`src/rtl/core_pkg.sv`:
```
// core: shared core-wide widths, writeback request type and a popcount helper.
package core;
   localparam int XLEN          = 32;
   localparam int REG_IDX_W     = 5;
   localparam int NUM_ARCH_REGS = 32;
   localparam int CNT_W         = 6;

   typedef logic [REG_IDX_W-1:0] reg_idx_t;

   typedef struct packed {
      logic            en;
      reg_idx_t        rd_num;
      logic [XLEN-1:0] rd_value;
   } rf_write_req_t;

   function automatic logic [CNT_W-1:0] popcount(input logic [NUM_ARCH_REGS-1:0] v);
      logic [CNT_W-1:0] c;
      c = '0;
      for (int i = 0; i < NUM_ARCH_REGS; i++) c = c + {{(CNT_W-1){1'b0}}, v[i]};
      return c;
   endfunction
endpackage

```
`src/rtl/rf_scoreboard.sv`:
```
// rf_scoreboard: per-register busy bits with reserve/writeback/flush handling,
// reserve conflict detection and a registered busy popcount.
module rf_scoreboard (
   input  logic                  clk,
   input  logic                  rst,
   input  logic                  wr_en,
   input  core::reg_idx_t        wr_num,
   input  logic                  rsv_en,
   input  core::reg_idx_t        rsv_num,
   input  logic                  flush,
   input  core::reg_idx_t        rs1_num,
   input  core::reg_idx_t        rs2_num,
   output logic                  rs1_busy,
   output logic                  rs2_busy,
   output logic                  rsv_conflict,
   output logic [core::CNT_W-1:0] busy_count
);
   import core::*;

   logic [NUM_ARCH_REGS-1:0] r_busy;
   logic [NUM_ARCH_REGS-1:0] w_busy_nxt;
   logic [CNT_W-1:0]         r_count;
   logic                     w_rsv_valid;
   logic                     w_wb_same;
   logic                     w_rsv_set;

   assign w_rsv_valid  = rsv_en && rsv_num != '0;
   assign w_wb_same    = wr_en && wr_num == rsv_num;
   // a writeback retiring the same register frees it for this reserve
   assign rsv_conflict = w_rsv_valid && r_busy[rsv_num] && !w_wb_same;
   assign w_rsv_set    = w_rsv_valid && !rsv_conflict && !flush;

   always_comb begin
      w_busy_nxt = r_busy;
      if (wr_en) w_busy_nxt[wr_num] = 1'b0;
      if (w_rsv_set) w_busy_nxt[rsv_num] = 1'b1;
      if (flush) w_busy_nxt = '0;
      w_busy_nxt[0] = 1'b0;
   end

   always_ff @(posedge clk or negedge rst) begin
      if (!rst) begin
         r_busy  <= '0;
         r_count <= '0;
      end else begin
         r_busy  <= w_busy_nxt;
         r_count <= popcount(w_busy_nxt);
      end
   end

   assign rs1_busy   = r_busy[rs1_num] && !(wr_en && wr_num == rs1_num);
   assign rs2_busy   = r_busy[rs2_num] && !(wr_en && wr_num == rs2_num);
   assign busy_count = r_count;
endmodule

```
`src/rtl/reg_file.sv`:
```
// reg_file: integer register file with two combinational read ports, optional
// same-cycle write forwarding, and an issue scoreboard.
module reg_file #(
   parameter int XLEN     = core::XLEN,
   parameter int NUM_REGS = core::NUM_ARCH_REGS,
   parameter bit BYPASS   = 1'b1
) (
   input  logic                    clk,
   input  logic                    rst,
   input  core::rf_write_req_t     rf_write_req,
   input  core::reg_idx_t          rs1_num,
   input  core::reg_idx_t          rs2_num,
   output logic [XLEN-1:0]         rs1_value,
   output logic [XLEN-1:0]         rs2_value,
   output logic                    rs1_busy,
   output logic                    rs2_busy,
   input  logic                    rsv_en,
   input  core::reg_idx_t          rsv_num,
   output logic                    rsv_conflict,
   input  logic                    flush,
   output logic [core::CNT_W-1:0]  busy_count
);
   import core::*;

   logic [XLEN-1:0] r_regs [NUM_REGS];
   logic            w_wr;
   logic            w_fwd1;
   logic            w_fwd2;
   logic            w_sb_rs1_busy;
   logic            w_sb_rs2_busy;
   logic            w_sb_conflict;

   assign w_wr = rf_write_req.en && rf_write_req.rd_num != '0;

   always_ff @(posedge clk or negedge rst) begin
      if (!rst) begin
         for (int i = 0; i < NUM_REGS; i++) r_regs[i] <= '0;
      end else if (w_wr) begin
         r_regs[rf_write_req.rd_num] <= rf_write_req.rd_value;
      end
   end

   assign w_fwd1 = BYPASS && w_wr && rf_write_req.rd_num == rs1_num;
   assign w_fwd2 = BYPASS && w_wr && rf_write_req.rd_num == rs2_num;

   // outputs are forced quiet while reset is held, including the forward path
   assign rs1_value = (!rst || rs1_num == '0) ? '0 : w_fwd1 ? rf_write_req.rd_value : r_regs[rs1_num];
   assign rs2_value = (!rst || rs2_num == '0) ? '0 : w_fwd2 ? rf_write_req.rd_value : r_regs[rs2_num];

   rf_scoreboard u_sb (
      .clk          (clk),
      .rst          (rst),
      .wr_en        (rf_write_req.en),
      .wr_num       (rf_write_req.rd_num),
      .rsv_en       (rsv_en),
      .rsv_num      (rsv_num),
      .flush        (flush),
      .rs1_num      (rs1_num),
      .rs2_num      (rs2_num),
      .rs1_busy     (w_sb_rs1_busy),
      .rs2_busy     (w_sb_rs2_busy),
      .rsv_conflict (w_sb_conflict),
      .busy_count   (busy_count)
   );

   assign rs1_busy     = rst && w_sb_rs1_busy;
   assign rs2_busy     = rst && w_sb_rs2_busy;
   assign rsv_conflict = rst && w_sb_conflict;
endmodule

```
`config.mk`:
```
export PLATFORM = ihp-sg13g2
export DESIGN_NAME = reg_file
export DESIGN_NICKNAME = d
export VERILOG_FILES = /design/src/rtl/core_pkg.sv /design/src/rtl/rf_scoreboard.sv /design/src/rtl/reg_file.sv
export SDC_FILE = /design/constraint.sdc
export NUM_CORES = 2
export LEC_CHECK = 0
export ABC_CLOCK_PERIOD_IN_PS = 8200
export BUFFER_PORTS_ARGS = -buffer_cell sg13g2_buf_2
export CORE_ASPECT_RATIO = 0.7
export CORE_MARGIN = 25
export CORE_UTILIZATION = 45
export DETAILED_ROUTE_END_ITERATION = 12
export GPL_ROUTABILITY_DRIVEN = 0
export HOLD_SLACK_MARGIN = 0.02
export PLACE_DENSITY = 0.72
export REMOVE_ABC_BUFFERS = 1
export SLEW_MARGIN = 25
export SYNTH_ARGS = -nofsm -noshare
export SYNTH_HDL_FRONTEND = slang
export SYNTH_SLANG_ARGS = --single-unit
```
`constraint.sdc`:
```
create_clock -name clk -period 8.2 [get_ports clk]
set_input_delay 0.82 -clock clk [delete_from_list [all_inputs] [get_ports clk]]
set_output_delay 0.82 -clock clk [all_outputs]
set_load 0.005 [all_outputs]
```
# After elaboration in Yosys (flattened, before gate mapping)
# Index checks and enable logic that the tools add are counted.
[totals]
register_bits = 1061
in_bits = 57
out_inout_bits = 73
word_cells = 140
[op_classes]
add_sub_neg = 30
n_lt_le_gt_ge = 10
n_eq_ne = 3
n_mux = 26
bitwise_logic = 6
reduce_logical = 31
[op_table]
columns = ["op", "count"]
rows = [
  ["$bwmux W1024", 1],
  ["$mux W32", 12],
  ["$bmux W32 S5", 2],
  ["$add A6 B1 Y6", 29],
  ["$demux W32 S5", 1],
  ["$and A32 B32 Y32", 1],
  ["$not A32 Y32", 1],
  ["$or A32 B32 Y32", 1],
  ["$lt A5 B6 Y1 const B", 4],
  ["$logic_and A1 B1 Y1", 19],
  ["$ge A6 B6 Y1 const B", 3],
  ["$not A5 Y6", 3],
  ["$bmux W1 S5", 3],
  ["$eq A5 B5 Y1", 3],
  ["$demux W1 S5", 2],
  ["$ge A5 B1 Y1 const B", 2],
  ["$logic_not A5 Y1", 2],
  ["$reduce_bool A5 Y1", 2],
  ["$logic_not A1 Y1", 6],
  ["$lt A6 B1 Y1 const B", 1],
  ["$mux W1", 5],
  ["$add A1 B1 Y2", 1],
  ["$logic_or A1 B1 Y1", 2],
]

# Logic depth before layout (Yosys ltp)
[depth]
word_depth = 40
ltp_mapped = 28
mapped_depth_nobuf = 18

# Modules after synthesis
# Synthesis repeated with hierarchy kept, for this count alone.
[hier_totals]
cells_unflattened = 5081
hier_area_um2 = 112517.3
[modules_own_cells]
columns = ["module", "n_inst", "cells_per_inst", "area_each_um2", "seq_area_each_um2"]
rows = [
  ["reg_file", 1, 4443, 104071.7, 48596.9],
  ["rf_scoreboard", 1, 638, 8445.5, 1763.6],
]

# Least setup slack after synthesis
# Ideal clock, no wire load.
[synth_path]
path_type = "input -> register"
start = "in rsv_num[4]"
end = "reg u_sb.r_count[4] (netlist: u_sb.busy_count[4])"
setup_ns = 0.124
arrival_ns = 3.639
t_required_ns = 8.076
path_slack_ns = 4.437
path_stages = 26
path_buffers = 9
cell_sequence = "buf_8 -> buf_16 -> mux4_1 -> and2_1 -> nor4_1 -> a21o_1 -> buf_4 -> buf_16 -> nand3_1 -> a221oi_1 -> mux2_1 -> xnor2_1 -> xnor2_1 -> xnor2_1 -> buf_4 -> or2_1 -> buf_2 -> and3_1 -> buf_2 -> or3_2 -> buf_8 -> a21o_2 -> nand4_1 -> buf_4 -> a221oi_1 -> or4_1"
[synth_via]
elab_chain_len = 39
word_cells_on_any_way = 50
classes_between = "add/sub (30); order compare (2); eq/ne (1); mux (6); bitwise (1); reduce/logical (10)"
[synth_lines]
columns = ["item", "line_no", "source"]
rows = [
  ["start: declaration", "reg_file.sv:18", "input core::reg_idx_t rsv_num,"],
  ["branches (longest 7 deep; another with $lt A5 B6 Y1)", "--", ""],
  ["$mux W32 (*)", "rf_scoreboard.sv:36", "if (w_rsv_set) w_busy_nxt[rsv_num] = 1'b1;"],
  ["$mux W32 (*)", "rf_scoreboard.sv:37", "if (flush) w_busy_nxt = '0;"],
  ["$add A1 B1 Y2", "core_pkg.sv:19", "for (int i = 0; i < NUM_ARCH_REGS; i++) c = c + {{(CNT_W-1){1'b0}}, v[i]};"],
  ["$add A6 B1 Y6 (28 in a row)", "core_pkg.sv:19", ""],
  ["$add A6 B1 Y6 (*)", "core_pkg.sv:19", ""],
  ["end signal: assignment", "rf_scoreboard.sv:47", "r_count <= popcount(w_busy_nxt);"],
  ["end: declaration", "rf_scoreboard.sv:22", "logic [CNT_W-1:0] r_count;"],
]
# Mark *: on every way between the ends. The select of a mux whose other input is x is not followed.
# A chain may end at the register's enable or synchronous reset.

# Final worst setup path
[layout_path]
start = "in rs1_num[2]"
end = "out rs1_value[8]"
[layout_via]
elab_chain_len = 6
word_cells_on_any_way = 10
classes_between = "eq/ne (1); mux (5); bitwise (1); reduce/logical (3)"
[layout_lines]
columns = ["item", "line_no", "source"]
rows = [
  ["start: declaration", "reg_file.sv:11", "input core::reg_idx_t rs1_num,"],
  ["$not A5 Y6 (not written as such)", "reg_file.sv:47", "assign rs1_value = (!rst || rs1_num == '0) ? '0 : w_fwd1 ? rf_write_req.rd_value : r_regs[rs1_num];"],
  ["$bmux W32 S5", "reg_file.sv:47", ""],
  ["$mux W32 (not written as such) (2 in a row)", "reg_file.sv:47", ""],
  ["$mux W32", "reg_file.sv:47", ""],
  ["$mux W32 (*)", "reg_file.sv:47", ""],
  ["end: declaration", "reg_file.sv:13", "output logic [XLEN-1:0] rs1_value,"],
]
# Mark *: on every way between the ends. The rest lies on a longest branch, timed or not. The select of a mux whose other input is x is not followed.

==> flow_summary_export.csv <==
group,metric,value,unit
status,status,"complete, but fails checks",
status,violations,"max-fanout violations",
synth,synth-xor-area-share,0.7308,%
job,drv_cap,0,
critical_path,crit_top_cell,"buf_1",
cts,cts_resized,0,
global_routing,grt_usage,11.30,%
die,die_y,458.5,um
final_layout,nNetsFinal,5041,
critical_path,startpoint,"rs1_num[2]",
sta,fmax,202.2,MHz
synth,synthDistinctLibCells,39,
cts,clockBufferDepth,4,
routing,firstDrtPassIters,5,
synth,yosysWarnings,1,
sta,slew_headroom,41.91,%
critical_path,r2r-end,"u_sb.busy_count[4]$_DFF_PN0_",
final_layout,drive_above_1_share,6.621,%
synth,yosysSeqAreaShare,46.96,%
final_layout,stdcell_count,4986,
routing,drt_iter0_drc,2607,
global_routing,grt_start_max_net_pins,17,
cts,clkTransAtPathRegs,0.02,ns
routing,ant_nets,0,
final_layout,fillers,12220,
critical_path,cp.required,7.38,ns
critical_path,start_kind,"input pin",
pwr,powerDensity,130.8,nW/um^2
place,hpwl,193800,um
critical_path,endpoint,"rs1_value[8]",
pwr,p_total,15350,uW
die,ios,130,
sta,skew,0.003906,ns
cts,ctsHoldBuffers,0,
critical_path,arrival,4.13,ns
synth,synth_seq_cells,1028,
routing,vias,40640,
cts,cts_made_buffers,178,
sta,fin_setup_tns,0,ns
critical_path,reg2regPathDepth,18,
critical_path,r2r-start,"u_sb.r_busy[25]$_DFF_PN0_",
die,die_w,633.5,um
synth,synth_compound_area_share,3.993,%
pwr,leakage,8.298,uW
global_routing,first_global_vias,42630,
routing,vias_per_cell,8.150,
global_routing,grt-ovfl-total,0,
routing,route.detailed.drc,0,
die,fp-row-count,107,
hold_path,holdCritPathClass,"flip-flop to flip-flop",
cts,clock_latency,0.41,ns
critical_path,cp_num_buf_inv,9,
pwr,irDropWorstVdd,1.657,mV
synth,syn_area,107300,sq um
sta,hold_viol,0,
synth,post-synth-top-area-cell,"dfrbpq_1",
sta,worst_slew_pin_slew,1.457,ns
critical_path,rrSetupSlack,4.35,ns
place,numPlacedInstances,4804,
synth,netlist_instances,4502,
cts,root_buffer,"buf_16",
sta,rsz0062_at_grt,"false",
final_layout,area_delta_synth_final,9.393,%
sta,fin_ws,3.254,ns
critical_path,crit_type,"input pin to output port",
place,portBuffers,128,
synth,avgSynthCellArea,23.82,sq um
cts,cts_tree,"done",
sta,period_share,60.32,%
sta,min_period,4.946,ns
die,start_util,45.51,%
cts,clock_sinks,1028,
die,core,235700,sq um
die,tapCellCount,0,
critical_path,crit_cells,15,
critical_path,crit_family,"buffers and inverters",
synth,synth_comb_area_leader,"multiplexers",
synth,yosys.area_share.simple,5.135,%
global_routing,antenna_found_initial,0,
cts,post_cts.repair.setup_buffers,0,
sta,setup_viol_count_final,0,
synth,synth_ff_type,"dfrbpq_1",
sta,drv_fanout,2,
die,die_area,290400,sq um
routing,wl,262400,um
synth,synth_top_area_share,46.96,%
routing,wl_per_cell,52.62,um
synth,yosys-top-cells-area,"dfrbpq_1 (47%), mux2_1 (21%), mux4_1 (18%)",
sta,slew_violations,0,
global_routing,grt_pass1_wl,372900,um
cts,htreeDepth,5,
place,pre_cts_slack,3.090,ns
critical_path,slowest_stage,"buf_1",
final_layout,utilization,49.78,%
critical_path,worst-path-max-fanout,8,
synth,synthMuxAreaShare,38.34,%
critical_path,endpoint_kind,"output port",
critical_path,path_cells,"buf_2, buf_1, buf_1, buf_1, buf_1, buf_1, buf_1, buf_1, mux4_1, mux4_1, a21oi_1, nor2_1, a21oi_1, nor2_1, buf_2",
critical_path,crit_path_max_incr_delay,0.37,ns
-- final cells by class --
cell class	instances	area, sq um	share of cell area [%]
multi-input cells	2806	51690	44.06
flip-flops and latches	1028	50360	42.92
clock buffers	179	8119	6.920
repair buffers	889	6688	5.700
inverters	80	435.5	0.3712
clock inverters	1	10.89	0.009279
diodes	2	10.89	0.009279
tie cells	1	7.258	0.006186
-- logic make-up after synthesis --
group	after synthesis
AO/OA/AOI/OAI	406
XOR/XNOR	54
buffers and inverters	667
flip-flops	1028
multiplexers	1715
other	1
AND/OR/NAND/NOR	631
-- cells in the mapped netlist, types with 3 or more instances --
cell,count
nand3_1,42
a21o_1,13
buf_1,512
nand2b_1,52
nand4_1,17
nor4_1,16
mux4_1,501
buf_8,13
a21oi_1,148
a221oi_1,69
or2_1,25
mux2_1,1214
and3_1,12
o21ai_1,95
or4_1,5
buf_4,18
nand3b_1,12
a21oi_2,8
nor3_1,62
xor2_1,21
nand2_1,82
dfrbpq_1,1028
nor2b_1,53
buf_2,42
a22oi_1,72
or3_1,7
nor2b_2,3
and2_1,39
nor2_1,191
xnor2_1,33
inv_1,80
nor2_2,4
and4_1,5
-- placed cells by master (no fill, tap or decap), drive strengths merged --
cell | synthesis | layout
or3 | 8 | 8
mux2 | 1214 | 1214
nor2 | 195 | 195
mux4 | 501 | 501
buf | 587 | 1068
xor2 | 21 | 21
a21o | 14 | 14
antennanp | 0 | 2
dfrbpq | 1028 | 1028
xnor2 | 33 | 33
nand2b | 52 | 52
a21oi | 156 | 156
or2 | 25 | 25
nor2b | 56 | 56
or4 | 5 | 5
and3 | 12 | 12
a22oi | 72 | 72
nand3b | 12 | 12
nor3 | 62 | 62
and4 | 5 | 5
tielo | 1 | 1
nand3 | 42 | 42
inv | 80 | 81
nand2 | 83 | 83
a221oi | 69 | 69
nand4 | 17 | 17
o21ai | 95 | 95
nor4 | 18 | 18
and2 | 39 | 39
-- routing by layer --
| layer | share of wire, % | up-vias | GRT usage [%] | wire, um |
|---|---|---|---|---|
| Metal5 | 0.21 | - | 0.03015 | 549 |
| Metal3 | 51 | 1198 | 21.06 | 134200 |
| Metal2 | 45 | 20290 | 23.95 | 119200 |
| Metal4 | 3.2 | 51 | 0.3275 | 8455 |
| Metal1 | - | 19100 | - | - |
-- power breakdown --
group,switching [uW],total [uW],internal (uW)
logic,783,2000,1220
clock network,1640,4820,3180
registers,503,8520,8020
total,2920,15300,12400
-- stage by stage --
stage	hold WS, ns	instance area (sq um)
2_1_floorplan	0.3069	102500
3_3_place_gp	0.3182	109200
3_5_place_dp	0.3207	109200
4_1_cts	0.3270	117300
5_1_grt	0.3301	117300
6_report	0.3261	117300
-- flip-flops by register name (all words and copies together) (netlist names) --
register / count
u_sb.r_busy: 31
r_regs: 992
u_sb.busy_count: 5
-- worst min path at each step --
stage / start / endpoint / slack, ns / cells past startpoint
floorplan: r_regs[100]$_DFFE_PN0P_ / r_regs[100]$_DFFE_PN0P_ / 0.31 / 1
finish: r_regs[679]$_DFFE_PN0P_ / r_regs[679]$_DFFE_PN0P_ / 0.33 / 1
detailed placement: r_regs[100]$_DFFE_PN0P_ / r_regs[100]$_DFFE_PN0P_ / 0.32 / 1
global route: r_regs[100]$_DFFE_PN0P_ / r_regs[100]$_DFFE_PN0P_ / 0.33 / 1
global placement: r_regs[695]$_DFFE_PN0P_ / r_regs[695]$_DFFE_PN0P_ / 0.32 / 1
CTS: r_regs[100]$_DFFE_PN0P_ / r_regs[100]$_DFFE_PN0P_ / 0.33 / 1
(Power assumes the default switching activity.)
